==> src/rtl/mul_share_ctrl.sv <==
// mul_share_ctrl: shares one 4x4 shift-add multiplier core between two
// requesters. It grants round-robin, launches the core and returns the product
// with a one-cycle ack. A watchdog aborts a hung multiplication.
//
// Handshakes:
//   req/ack     : req[i] is held high until ack[i]. ack[i] is a one-cycle pulse.
//                 prod and resp_err are valid in the ack cycle. The ack is sent
//                 even if req[i] drops mid-operation. A req that is low when
//                 IDLE samples it is never granted.
//   start/ready : mul_start pulses for one cycle. mul_a/mul_b stay stable until
//                 the operation ends. mul_ready is ignored in the cycle after
//                 the pulse, because it may still be high from idle. After that,
//                 the first high mul_ready completes the operation.
module mul_share_ctrl #(
    parameter int TIMEOUT = 16,
    parameter int CW      = 8
) (
    input  logic       ck,
    input  logic       rst,
    input  logic [1:0] req,
    input  logic [3:0] opa0,
    input  logic [3:0] opb0,
    input  logic [3:0] opa1,
    input  logic [3:0] opb1,
    output logic [1:0] ack,
    output logic [7:0] prod,
    output logic       resp_err,
    output logic       err_sticky,
    output logic       mul_start,
    output logic [3:0] mul_a,
    output logic [3:0] mul_b,
    input  logic [7:0] mul_p,
    input  logic       mul_ready,
    // state encoding: 0 IDLE, 1 LAUNCH, 2 SKIP, 3 BUSY, 4 DONE
    output logic [2:0] dbg_state
);

    typedef enum logic [2:0] {
        IDLE   = 3'd0,
        LAUNCH = 3'd1,
        SKIP   = 3'd2,
        BUSY   = 3'd3,
        DONE   = 3'd4
    } state_t;

    localparam logic [CW-1:0] WD_LAST = CW'(TIMEOUT - 1);

    state_t        state;
    logic          winner;   // requester currently being served
    logic          rr;       // requester that wins when both ask
    logic          pick;     // winner candidate while in IDLE
    logic [CW-1:0] wd;       // BUSY cycles spent without ready

    assign dbg_state = state;

    // Choose the requester to grant: rr decides ties, otherwise the sole asker.
    always_comb begin
        pick = (req == 2'b11) ? rr : req[1];
    end

    // Controller: sequences grant, launch, wait and completion. All outputs are registered.
    always_ff @(posedge ck or posedge rst) begin
        if (rst) begin
            state      <= IDLE;
            winner     <= 1'b0;
            rr         <= 1'b0;
            wd         <= '0;
            ack        <= 2'b00;
            prod       <= 8'h00;
            resp_err   <= 1'b0;
            err_sticky <= 1'b0;
            mul_start  <= 1'b0;
            mul_a      <= 4'h0;
            mul_b      <= 4'h0;
        end else begin
            mul_start <= 1'b0;
            ack       <= 2'b00;
            case (state)
                IDLE: begin
                    if (req != 2'b00) begin
                        winner    <= pick;
                        mul_a     <= pick ? opa1 : opa0;
                        mul_b     <= pick ? opb1 : opb0;
                        mul_start <= 1'b1;
                        state     <= LAUNCH;
                    end
                end
                LAUNCH: begin
                    state <= SKIP;
                end
                SKIP: begin
                    wd    <= '0;
                    state <= BUSY;
                end
                BUSY: begin
                    if (mul_ready) begin
                        prod     <= mul_p;
                        resp_err <= 1'b0;
                        ack      <= winner ? 2'b10 : 2'b01;
                        state    <= DONE;
                    end else if (wd == WD_LAST) begin
                        prod       <= 8'h00;
                        resp_err   <= 1'b1;
                        err_sticky <= 1'b1;
                        ack        <= winner ? 2'b10 : 2'b01;
                        state      <= DONE;
                    end else begin
                        wd <= wd + CW'(1);
                    end
                end
                DONE: begin
                    rr    <= ~winner;
                    state <= IDLE;
                end
                default: begin
                    state <= IDLE;
                end
            endcase
        end
    end

endmodule

==> config.mk <==
export PLATFORM = asap7
export DESIGN_NAME = mul_share_ctrl
export DESIGN_NICKNAME = d
export VERILOG_FILES = /design/src/rtl/mul_share_ctrl.sv
export SDC_FILE = /design/constraint.sdc
export NUM_CORES = 1
export LEC_CHECK = 0
export BUFFER_PORTS_ARGS = -buffer_cell BUFx4_ASAP7_75t_R
export CELL_PAD_IN_SITES_DETAIL_PLACEMENT = 0
export CELL_PAD_IN_SITES_GLOBAL_PLACEMENT = 1
export CORE_UTILIZATION = 45
export CORNER = TC
export DETAILED_ROUTE_END_ITERATION = 10
export PLACE_DENSITY_LB_ADDON = 0.1
export SYNTH_ARGS = -nofsm -noshare
export SYNTH_HDL_FRONTEND = slang
export SYNTH_SLANG_ARGS = --single-unit
==> constraint.sdc <==
# times in ps, capacitances in fF
create_clock -name ck -period 500 [get_ports ck]
set_clock_uncertainty 15 [all_clocks]
set_input_delay 25 -clock ck [delete_from_list [all_inputs] [get_ports ck]]
set_output_delay 25 -clock ck [all_outputs]
set_load 1 [all_outputs]
Word-level counts from Yosys, hierarchy flattened --
Index checks and enable logic that the tools add are counted.
Word-level totals: bits in registers 34, input port bits 29, output and inout port bits 24, logic and storage cells 53
Cells by class: $add $sub $neg 1, equality and inequality tests 10, mux-type cells 20, bitwise gates (word level) 2, reduce and logical (&&, ||, !) cells 9
Operator list (number):
- two-way mux 8 bit | 4
- case mux 8 bit (2 select lines) | 1
- case mux 3 bit (4 select lines) | 1
- two-way mux 3 bit | 3
- adder 8 x 1 -> 8 bit (second input constant) | 1
- == test 8 x 4 -> 1 bit (second input constant) | 1
- two-way mux 2 bit | 4
- two-way mux 4 bit | 2
- == test 3 x 2 -> 1 bit (second input constant) | 2
- inequality test 2 bit (second input constant) | 3
- AND reduction 2 bit | 3
- AND reduction 3 bit | 2
- nonzero test 2 bit | 3
- two-way mux 1 bit | 5
- == test 3 x 1 -> 1 bit (second input constant) | 1
- == test 3 bit (second input constant) | 1
- logical NOT 3 bit | 1
- inequality test 3 bit (second input constant) | 1
- == test 2 bit (second input constant) | 1
- NOT 1 bit | 2

Longest topological paths before layout --
Gate-level depths: netlist of the first run.
depth after elaboration 4, depth in mapped cells 6, mapped depth without buffers 5

Worst setup path after synthesis of the first run --
No wires, ideal clock.
path kind flip-flop to flip-flop, from register wd[0], to register wd[5], library setup time 8.4 ps, arrival 243.1 ps, required time 476.6 ps, path slack 233.5 ps, cell stages (with the launch flop) 5, path buffers 0, clock period less this slack 266.5 ps, cell sequence DFFASRHQNx1 > OR4x2 > OR3x2 > OA211x2 > AO21x2
On the way: word-level cells in the longest chain between the ends 4, elaborated cells on any way between the ends 7, those cells by class 1 x add/sub; 2 x eq/ne; 3 x mux; 1 x reduce/logical
RTL lines:
- from (decl) | RTL line 52 | logic [CW-1:0] wd;
- from (signal assigned) | RTL line 108 | wd <= wd + CW'(1);
- adder 8 x 1 -> 8 bit | RTL line 108
- two-way mux 8 bit | RTL line 101 | end else if (wd == WD_LAST) begin
- two-way mux 8 bit | RTL line 96 | if (mul_ready) begin
- case mux 8 bit (2 select lines) | RTL line 78 | case (state)
Several ways; a longest one is shown, not always the timed one. The select of a mux whose other input is x is not followed. A chain may end at the register's enable or synchronous reset.

Worst setup path in the final report of the first run --
from register state[2], in the netlist dbg_state[2], to register mul_a[0]
On the way: word-level cells in the longest chain between the ends 2
RTL lines:
- from (decl) | RTL line 48 | state_t state;
- from (signal assigned) | RTL line 64 | state <= IDLE;
- from (signal assigned) | RTL line 85 | state <= LAUNCH;
- from (signal assigned) | RTL line 89 | state <= SKIP;
- logical NOT 3 bit | RTL line 78
- AND reduction 2 bit (no line)
- to (signal assigned) | RTL line 82 | mul_a <= pick ? opa1 : opa0;
- to (decl) | RTL line 30 | output logic [3:0] mul_a,
Every way passes these cells.

==> run summary, run 1 <==
outcome - finished, final reports clean
register area share after synthesis - 49.08%
Die X - 9.638 µm
combinational power share - 48.3%
nets@finish - 322
via count - 2000
pin slew with the least headroom to its limit - 183.6 ps
total track usage - 7.246%
Reg-to-Reg Start - dbg_state[2]$_DFFE_PP0P_
Clock power frac - 14.9%
Starting Density - 47.65%
GP Congestion - 0.5166
crit path max-delay cell type - OR3x1
reg-to-reg slack, setup - 164 ps
final hold viol count - 0
CP cell instances - NAND2x1 > OR3x1 > OA31x2 > BUFx2
Row Count - 27
half-perimeter wire length after placement - 365.8 µm
largest incremental delay on the critical path - 96 ps
Largest delay share family, worst path - simple AND/OR/NAND/NOR gates
Syn Std Cell Area - 26.26 µm²
Lkg Pwr - 26.48 nW
Max clock buf depth - 2
diode count - 0
ANT nets after route - 0
Setup Buffers After CTS - 0
VDD IR max - 2279 µV
largest net degree at the start of global routing - 35
fin crit share - 67.15%
number of distinct library cells after synthesis - 31
endpoints failing setup - 0
Clock Sinks - 34
chip height - 9.638 µm
DRT iter0 DRCs - 67
wire length per cell - 1.468 µm
filler instances - 329
PD cells - 9584 mW/mm²
crit path capture type - flip-flop
switching share of power - 34.03%
syn avg cell area - 0.1467 µm²
Hold Crit Class - in -> reg
NetSw - 0.1206 mW
DP Area - 34.26 µm²
sequential share of power - 36.8%
area grow syn2layout - 40.81%
first-pass GRT wire length - 837 µm
count of final max-slew check failures - 0
Crit Reg-Reg Endpoint - mul_a[0]$_DFFE_PP0P_
PnR worst setup slack - 164.2 ps
clk root buf - BUFx2
Worst setup SP type - flip-flop
RSZ-0062 raised after global routing - no
post-cts hold buffer count - 11
buffers added on ports - 52
TritonCTS buffer count - 5
Yosys reg bits - 34
hold_sp - req[1]
fin util - 67.09%
Max-Cap Viols - 0
H-Tree Level Count - 2
dpl cells - 314
Hold Path End - dbg_state[0]$_DFFE_PP0P_
I/O Pins - 53
WL final - 511 µm
Buf/Inv on CP - 1
hold path cells - 4
setup TNS - 0 ps
fin cells - 348
Resize count post-CTS - 0
TritonCTS clock tree - built
Design Area, Final - 36.97 µm²
Reg area - 12.89 µm²
Power Total - 0.3544 mW
Die ar. - 92.89 µm²
Syn. warnings - 1
Post-route DRC - 0
average vias per placed instance - 5.747
core area - 55.11 µm²
Crit Path Class - reg -> reg
Reg2Reg Depth - 4
Internal - 0.2337 mW
area occupied by multi-input gates - 11.31 µm²
DP Worst Slack - 184.3 ps
slew margin rel. - 42.61%
1st-pass router iterations - 4
Worst-Skew Late Latency - 51 ps
CP Data Arrival Time - 355 ps
GR Overflow Total - 0
worst hold slack - 3.806 ps
Max Freq - 2978 MHz
fraction of layout cells with a size suffix above 1 - 45.92%
vias in the first global route - 1877
Clk pin slew, worst setup/hold paths - 31 ps
Syn Inst Count - 179
crit path max fanout - 19
crit path time final - 335.8 ps
worst path required time - 520 ps
cell families after synthesis:
kind of cell | after synthesis | synth area share [%]
compound gates | 42 | 21.27
xor+xnor | 1 | 0.6108
buf+inv | 41 | 7.662
flops | 34 | 49.08
other cells | 1 | 0.1666
simple gates | 60 | 21.21
power by group through the flow:
stage               sequential, mW  combinational [mW]  clock [mW]
floorplan                    0.128               0.116           0
global placement             0.133               0.163           0
detailed placement           0.133               0.164           0
CTS                          0.131               0.166      0.0538
global route                 0.132               0.181      0.0563
finish                       0.130               0.171      0.0528
Yosys cell counts (all sizes together):
library cell	count	share of area, %
DFFASRHQN	34	49
AND2	21	7.0
NOR2	8	2.7
AOI22	1	0.56
AO31	1	0.89
INV	36	6.1
OAI21	1	0.44
NAND2	12	4.0
OA31	8	6.7
OR5	2	1.0
OR4	2	0.83
OR2	2	0.67
OA211	3	1.3
XOR2	1	0.61
AO21	10	3.5
OA21	2	0.78
NOR3	1	0.61
AOI21	6	2.7
AND4	2	0.83
AO32	10	4.4
AND3	3	1.0
AND5	2	0.89
BUF	5	1.6
TIEHI	1	0.17
OR3	5	1.7
worst reg2reg max path: cells and delay by family (launching register included):
family	cells	stage delay (ps)
simple gates	2	135
compound gates	1	67
buf+inv	1	18
flops	1	84
flip-flops by register name, summed over array words and instances (netlist names), 2 cells and up:
register / cells
mul_b: 4
wd: 8
dbg_state: 3
prod: 8
ack: 2
mul_a: 4
routing by layer:
layer  global-route usage (%)  routed length (µm)
M7                          0                   0
M6                          0                   0
M5                      3.027                  24
M4                      3.353                  54
M3                      13.30                 234
M2                      16.15                 197
worst max-delay path by stage:
stage	cells after the start	slack, ps	endpoint	startpoint
after floorplan	4	234	wd[5]$_DFFE_PP0P_	wd[0]$_DFFE_PP0P_
after global placement	3	186	mul_a[1]$_DFFE_PP0P_	dbg_state[2]$_DFFE_PP0P_
after detailed placement	3	184	mul_a[3]$_DFFE_PP0P_	dbg_state[2]$_DFFE_PP0P_
after CTS	3	179	mul_a[3]$_DFFE_PP0P_	dbg_state[2]$_DFFE_PP0P_
after global routing	4	152	mul_a[0]$_DFFE_PP0P_	dbg_state[2]$_DFFE_PP0P_
final	4	164	mul_a[0]$_DFFE_PP0P_	dbg_state[2]$_DFFE_PP0P_
layout by cell type, fill, tap and decap left out, drive strengths merged, types with 3 or more instances in the layout:
cell type	n
BUF	87
INV	36
DFFASRHQN	34
TIEHI	34
AND2	21
NAND2	12
AO32	10
AO21	10
NOR2	8
OA31	8
AOI21	6
OR3	5
AND3	3
OA211	3
final cells by class:
| cell class | instances | share of cell area (%) |
|---|---|---|
| multi-input combinational | 103 | 30.60 |
| timing repair buffer | 79 | 19.72 |
| tap | 54 | 4.259 |
| clock buffer | 8 | 2.208 |
| sequential | 34 | 34.86 |
| inverter | 36 | 4.338 |
| tie | 34 | 4.022 |
Note: power is estimated with default switching activity, not from simulation.
==> run 2, diff against run 1 <==
--- a/config.mk
+++ b/config.mk
@@ -5,10 +5,11 @@
 export SDC_FILE = /design/constraint.sdc
 export NUM_CORES = 1
 export LEC_CHECK = 0
+export ABC_AREA = 1
 export BUFFER_PORTS_ARGS = -buffer_cell BUFx4_ASAP7_75t_R
 export CELL_PAD_IN_SITES_DETAIL_PLACEMENT = 0
 export CELL_PAD_IN_SITES_GLOBAL_PLACEMENT = 1
-export CORE_UTILIZATION = 45
+export CORE_UTILIZATION = 42
 export CORNER = TC
 export DETAILED_ROUTE_END_ITERATION = 10
 export PLACE_DENSITY_LB_ADDON = 0.1
==> constraint.sdc (replaced) <==
# times in ps, capacitances in fF
create_clock -name ck -period 345 [get_ports ck]
set_clock_uncertainty 15 [all_clocks]
set_input_delay 17.25 -clock ck [delete_from_list [all_inputs] [get_ports ck]]
set_output_delay 17.25 -clock ck [all_outputs]
set_load 1 [all_outputs]
==> run 2 against run 1 <==
Net effect: combinational power grew 57%; final cell count grew 10%; core utilization shrank 4.2 points; routed wire length shrank 3.5%; highest routed layer unchanged; count of clock-buffer cells in the layout shrank 1; synthesized cell count grew 5.6%; design area grew 6.5%; largest cell class unchanged; via count shrank 1.2%; global-route usage shrank 0.79 points; critical path depth grew 2; power grew 53%.
==> run summary, run 2 <==
outcome - finished, final reports clean
most frequent cell after synthesis - INVx1
top cell type's share of synthesized area - 47.27% (-1.8 points)
Die ar. - 101.1 µm² (+8.9%)
Max Freq - 3559 MHz (+19%)
GP Congestion - 0.5243 (+1.5%)
Reg2Reg Depth - 6 (+2)
via count - 1976 (-1.2%)
endpoints failing setup - 0 (unchanged)
Design Area, Final - 39.38 µm² (+6.5%)
post-synthesis adder-cell area fraction - 0% (unchanged)
Hold Crit Class - in -> async
register area share after synthesis - 47.27% (-1.8 points)
Starting Density - 43.57% (-4.1 points)
Synth Flop Type - DFFASRHQNx1
CP cell instances - NOR2x2 > AND2x4 > NAND2x2 > AOI21x1 > OAI22x1 > BUFx2
average vias per placed instance - 5.159 (-10%)
crit path capture type - flip-flop
ANT nets after route - 0 (unchanged)
DRT iter0 DRCs - 23 (-66%)
Clk pin slew, worst setup/hold paths - 31 ps (about the same)
Synth area leader - DFFASRHQNx1
xor/xnor share of the synthesized area - 2.353% (+1.7 points)
Syn Inst Count - 189 (+5.6%)
nets@finish - 354 (+9.9%)
commonest non-fill, non-tap cells in the layout - 52 x BUFx4, 50 x BUFx2, 35 x INVx1, 34 x DFFASRHQNx1, 34 x TIEHIx1
DP Area - 35.33 µm² (+3.1%)
simple-gate share of the synthesized area - 22.62% (+1.4 points)
number of distinct library cells after synthesis - 23 (-26%)
Worst-Skew Late Latency - 52 ps (about the same)
pin slew with the least headroom to its limit - 145.1 ps (-38.55 ps)
crit path max fanout - 12 (-7)
half-perimeter wire length after placement - 372.1 µm (+1.7%)
crit path max-delay cell type - DFFASRHQNx1
reg-to-reg slack, setup - 64 ps (-100 ps)
Clock Sinks - 34 (unchanged)
core area - 62.58 µm² (+14%)
Syn Std Cell Area - 27.27 µm² (+3.8%)
Regs by FF count - prod x8, wd x8
TritonCTS clock tree - built
Lkg Pwr - 29.59 nW (+12%)
1st-pass router iterations - 2 (-2)
CP Data Arrival Time - 300 ps (-55 ps)
fraction of layout cells with a size suffix above 1 - 44.00% (-1.9 points)
largest incremental delay on the critical path - 81 ps (-15 ps)
fin crit share - 81.45% (+14 points)
slew margin rel. - 54.66% (+12 points)
vias in the first global route - 2092 (+11%)
I/O Pins - 53 (unchanged)
largest family of logic cells by synthesized area - simple AND/OR/NAND/NOR gates
top cells by area, synth - DFFASRHQNx1 47%, OAI21x1 12%, NAND2x1 8.0%
Max clock buf depth - 2 (unchanged)
Crit Reg-Reg Endpoint - prod[4]$_DFFE_PP0P_
buffers added on ports - 52 (unchanged)
Post-route DRC - 0 (unchanged)
clk root buf - BUFx2
WL final - 493 µm (-3.5%)
Syn. warnings - 1 (unchanged)
total track usage - 6.455% (-0.79 points)
RSZ-0062 raised after global routing - no
Max-Cap Viols - 0 (unchanged)
crit path time final - 281.0 ps (-54.76 ps)
worst path required time - 364 ps (-156 ps)
Reg-to-Reg Start - wd[0]$_DFFE_PP0P_
Setup Buffers After CTS - 0 (unchanged)
Row Count - 29 (+7.4%)
final hold viol count - 0 (unchanged)
asr flop ratio synth - 100.0% (unchanged)
PD cells - 13720 mW/mm² (+43%)
area grow syn2layout - 44.44%
diode count - 0 (unchanged)
chip height - 10.06 µm (+4.3%)
Die X - 10.06 µm (+4.3%)
largest net degree at the start of global routing - 20 (-43%)
syn avg cell area - 0.1443 µm² (-1.7%)
GR Overflow Total - 0 (unchanged)
top cells by count, synth - 35 x INVx1, 34 x DFFASRHQNx1, 27 x OAI21x1, 25 x NAND2x1, 20 x AND2x2
post-cts hold buffer count - 45 (+34)
Resize count post-CTS - 0 (unchanged)
H-Tree Level Count - 2 (unchanged)
Yosys reg bits - 34 (unchanged)
Crit Path Class - reg -> reg
setup TNS - 0 ps (unchanged)
wire length per cell - 1.287 µm (-12%)
Worst setup SP type - flip-flop
most common cell after layout, fill and taps aside - BUFx4
TritonCTS buffer count - 5 (unchanged)
count of final max-slew check failures - 0 (unchanged)
first-pass GRT wire length - 845 µm (+0.96%)
post-synthesis compound-gate area fraction - 19.25% (-2.0 points)
VDD IR max - 3897 µV (+71%)
-- run 2: kinds of logic after synthesis --
| group | Yosys count |
|---|---|
| AOI/OAI and AO/OA | 44 |
| xor gates and xnor gates | 4 |
| buffers and inverters | 41 |
| DFF | 34 |
| other | 1 |
| and+or+nand+nor | 65 |
-- run 2: cell type report --
type / count / area [µm²]
clock buffer: 7 / 0.7727
fill: 332 / 23.20
inverter: 38 / 1.720
multi-input combinational: 113 / 12.06
sequential: 34 / 12.89
tap: 58 / 1.691
tie: 34 / 1.487
timing repair buffer: 99 / 8.763
-- run 2: layer usage --
layer / global-route usage (%) / wire (µm)
M7: 0 / 0
M2: 12.64 / 184
M4: 2.149 / 38
M5: 3.339 / 37
M3: 13.45 / 232
M6: 0 / 0
-- run 2: power by group --
| part | internal (mW) | switching (mW) | leakage [nW] | total, mW |
|---|---|---|---|---|
| Combinational | 0.140 | 0.129 | 23.1 | 0.269 |
| Clock | 0.0390 | 0.0376 | 0.955 | 0.0766 |
| Sequential | 0.157 | 0.0380 | 5.50 | 0.195 |
-- run 2: how the worst max path moves through the flow --
stage,slack [ps],end,startpoint,cells past startpoint
2_1_floorplan,98,wd[2]$_DFFE_PP0P_,dbg_state[0]$_DFFE_PP0P_,6
3_3_place_gp,75,ack[0]$_DFF_PP0_,wd[0]$_DFFE_PP0P_,5
3_5_place_dp,71,ack[1]$_DFF_PP0_,wd[0]$_DFFE_PP0P_,5
4_1_cts,65,prod[3]$_DFFE_PP0P_,wd[0]$_DFFE_PP0P_,6
5_1_grt,54,prod[4]$_DFFE_PP0P_,wd[0]$_DFFE_PP0P_,6
6_report,64,prod[4]$_DFFE_PP0P_,wd[0]$_DFFE_PP0P_,6
-- run 2: critical path, delay by kind of cell (launching register included) --
family          cells  cell delay, ps
flops               1              81
simple gates        3              72
compound gates      2              71
buf+inv             1              23
-- run 2: through the flow --
stage                     cells  power [mW]  setup slack, ps  utilization, %  hold WS [ps]
after CTS                   383      0.5441            65.30           62.93         6.287
after detailed placement    331      0.4420            71.21           56.45         37.40
final                       383      0.5404            64.00           62.93         4.641
after floorplan             222      0.3683            98.24               -         11.22
after global routing        383      0.5635            54.40           62.93         6.153
after global placement      331      0.4406            75.26           56.45         37.83
==> run 3, diff against run 2 <==
--- a/config.mk
+++ b/config.mk
@@ -9,7 +9,7 @@
 export BUFFER_PORTS_ARGS = -buffer_cell BUFx4_ASAP7_75t_R
 export CELL_PAD_IN_SITES_DETAIL_PLACEMENT = 0
 export CELL_PAD_IN_SITES_GLOBAL_PLACEMENT = 1
-export CORE_UTILIZATION = 42
+export CORE_UTILIZATION = 38
 export CORNER = TC
 export DETAILED_ROUTE_END_ITERATION = 10
 export PLACE_DENSITY_LB_ADDON = 0.1
==> constraint.sdc (replaced) <==
# times in ps, capacitances in fF
create_clock -name ck -period 240 [get_ports ck]
set_clock_uncertainty 15 [all_clocks]
set_input_delay 12 -clock ck [delete_from_list [all_inputs] [get_ports ck]]
set_output_delay 12 -clock ck [all_outputs]
set_load 1 [all_outputs]
==> run 3 against run 2 <==
Net effect: first-iteration DRC count fell by 17%; combinational power is 59% higher; maximum frequency grew 18%; global-route usage fell by 0.40 points; die area rose by 8.4%; via count rose by 4.0%; sequential power rose by 39%; register-to-register slack lost 62 ps; critical endpoint is now wd[2]$_DFFE_PP0P_; largest cell class unchanged.
==> run summary, run 3 (synthesis gave the netlist of run 2 again) <==
chip height - 10.47 µm (+4.1%)
pin slew with the least headroom to its limit - 104.6 ps (-40.53 ps)
half-perimeter wire length after placement - 382.3 µm (+2.7%)
I/O Pins - 53 (unchanged)
Max Freq - 4203 MHz (+18%)
PD cells - 18990 mW/mm² (+38%)
Worst-Skew Late Latency - 51 ps (about the same)
worst hold slack - 0.05486 ps (-4.586 ps)
crit path max-delay cell type - DFFASRHQNx1
first-pass GRT wire length - 864 µm (+2.2%)
H-Tree Level Count - 2 (unchanged)
Clk pin slew, worst setup/hold paths - 31 ps (about the same)
routed wl M3 - 237 µm (+2.2%)
fin crit share - 99.15% (+18 points)
nets@finish - 373 (+5.4%)
Hold Crit Class - in -> async
TritonCTS clock tree - built
outcome - finished, final reports clean
area grow syn2layout - 52.19%
clk root buf - BUFx2
fraction of layout cells with a size suffix above 1 - 47.38% (+3.4 points)
commonest non-fill, non-tap cells in the layout - 52 x BUFx4, 44 x BUFx2, 34 x INVx1, 34 x DFFASRHQNx1, 34 x TIEHIx1
Clock Sinks - 34 (unchanged)
average vias per placed instance - 5.064 (-1.8%)
VDD IR max - 4604 µV (+18%)
Lkg Pwr - 33.53 nW (+13%)
diode count - 0 (unchanged)
largest incremental delay on the critical path - 74 ps (-7 ps)
wire length per cell - 1.234 µm (-4.1%)
Starting Density - 38.67% (-4.9 points)
via count - 2056 (+4.0%)
crit path time final - 238.0 ps (-43.05 ps)
WL final - 501 µm (+1.6%)
Crit Path Class - reg -> reg
largest net degree at the start of global routing - 35 (+75%)
GP Congestion - 0.5083 (-3.1%)
Max-Cap Viols - 0 (unchanged)
crit path capture type - flip-flop
worst path required time - 258 ps (-106 ps)
GR Overflow Total - 0 (unchanged)
Regs by FF count - prod x8, wd x8
DP Area - 37.98 µm² (+7.5%)
ANT nets after route - 0 (unchanged)
CP cell instances - NOR2x2 > AND2x4 > NAND2x2 > AOI21x1 > INVx3 > OAI21x1
Max clock buf depth - 2 (unchanged)
slew margin rel. - 67.33% (+13 points)
Row Count - 31 (+6.9%)
Die ar. - 109.6 µm² (+8.4%)
CP Data Arrival Time - 256 ps (-44 ps)
DRT iter0 DRCs - 19 (-17%)
Reg2Reg Depth - 6 (unchanged)
Post-route DRC - 0 (unchanged)
Setup Buffers After CTS - 0 (unchanged)
vias in the first global route - 2014 (-3.7%)
most common cell after layout, fill and taps aside - BUFx4
total track usage - 6.057% (-0.40 points)
Routed M4 length - 33 µm (-13%)
1st-pass router iterations - 2 (unchanged)
Design Area, Final - 41.49 µm² (+5.4%)
count of final max-slew check failures - 0 (unchanged)
RSZ-0062 raised after global routing - yes
buffers added on ports - 52 (unchanged)
core area - 70.51 µm² (+13%)
filler instances - 409 (+23%)
Worst setup SP type - flip-flop
M2 WL - 203 µm (+10%)
endpoints failing setup - 0 (unchanged)
crit path max fanout - 6 (-6)
TritonCTS buffer count - 5 (unchanged)
final hold viol count - 0 (unchanged)
Die X - 10.47 µm (+4.1%)
[run 3: cell count changes in the layout (fill, tap and decap cells not counted), sizes merged]
cell | previous run | this run
INV | 38 | 39
BUF | 106 | 124
[run 3: timing repair]
action / CTS / global route
endpoints found under the setup margin: 0 / 12
gates resized for setup: 0 / 3
hold endpoints to repair: 54 / 1
hold buffers: 38 / 1
[run 3: final timing paths]
kind,startpoint,slack (ps),endpoint
setup / recovery,wd[1]$_DFFE_PP0P_,2,wd[2]$_DFFE_PP0P_
hold / removal,rst,0.05,mul_a[2]$_DFFE_PP0P_
setup reg to reg,wd[1]$_DFFE_PP0P_,2,wd[2]$_DFFE_PP0P_
hold reg to reg,prod[7]$_DFFE_PP0P_,39,prod[7]$_DFFE_PP0P_
max in group asynchronous,rst,176,wd[3]$_DFFE_PP0P_
min in group ck,opa1[0],4,mul_a[0]$_DFFE_PP0P_
[run 3: stage by stage]
step | util [%] | cells | worst slack [ps] | setup TNS, ps | power, mW
6_report | 58.85 | 406 | 2.047 | 0 | 0.7881
5_1_grt | 58.85 | 406 | -6.221 | -27.69 | 0.8241
4_1_cts | 58.66 | 405 | 0.9008 | 0 | 0.7949
3_5_place_dp | 53.87 | 360 | 2.992 | 0 | 0.6944
3_3_place_gp | 53.87 | 360 | 4.337 | 0 | 0.6938
2_1_floorplan | - | 222 | -6.334 | -32.23 | 0.5294
[run 3: final cells by class]
type                       instances  area [µm²]  area share [%]
clock inverter                     1     0.07290          0.1757
inverter                          38       1.750           4.216
clock buffer                       6      0.5395           1.300
timing repair buffer             118       10.89           26.25
tap                               62       1.808           4.357
sequential                        34       12.89           31.06
tie                               34       1.487           3.584
multi-input combinational        113       12.06           29.06
[run 3: layer usage]
layer | track usage, % | share of wire [%] | up-vias
M2 | 14.03 | 41 | 1072
M4 | 1.947 | 6.6 | 34
M6 | 0 | 0 | 0
M5 | 2.256 | 5.4 | 0
M1 | - | - | 857
M3 | 11.52 | 47 | 93
M7 | 0 | 0 | -
[run 3: critical path, delay by kind of cell (launching register included)]
kind	cells	cell delay [ps]
simple gates	3	54
flops	1	74
buf+inv	1	21
compound gates	2	54
[run 3: power breakdown]
part / switching [mW] / internal (mW) / leakage, nW / total, mW
clock network: 0.0533 / 0.0369 / 0.657 / 0.0902
logic: 0.200 / 0.228 / 27.4 / 0.427
registers: 0.0451 / 0.226 / 5.50 / 0.271
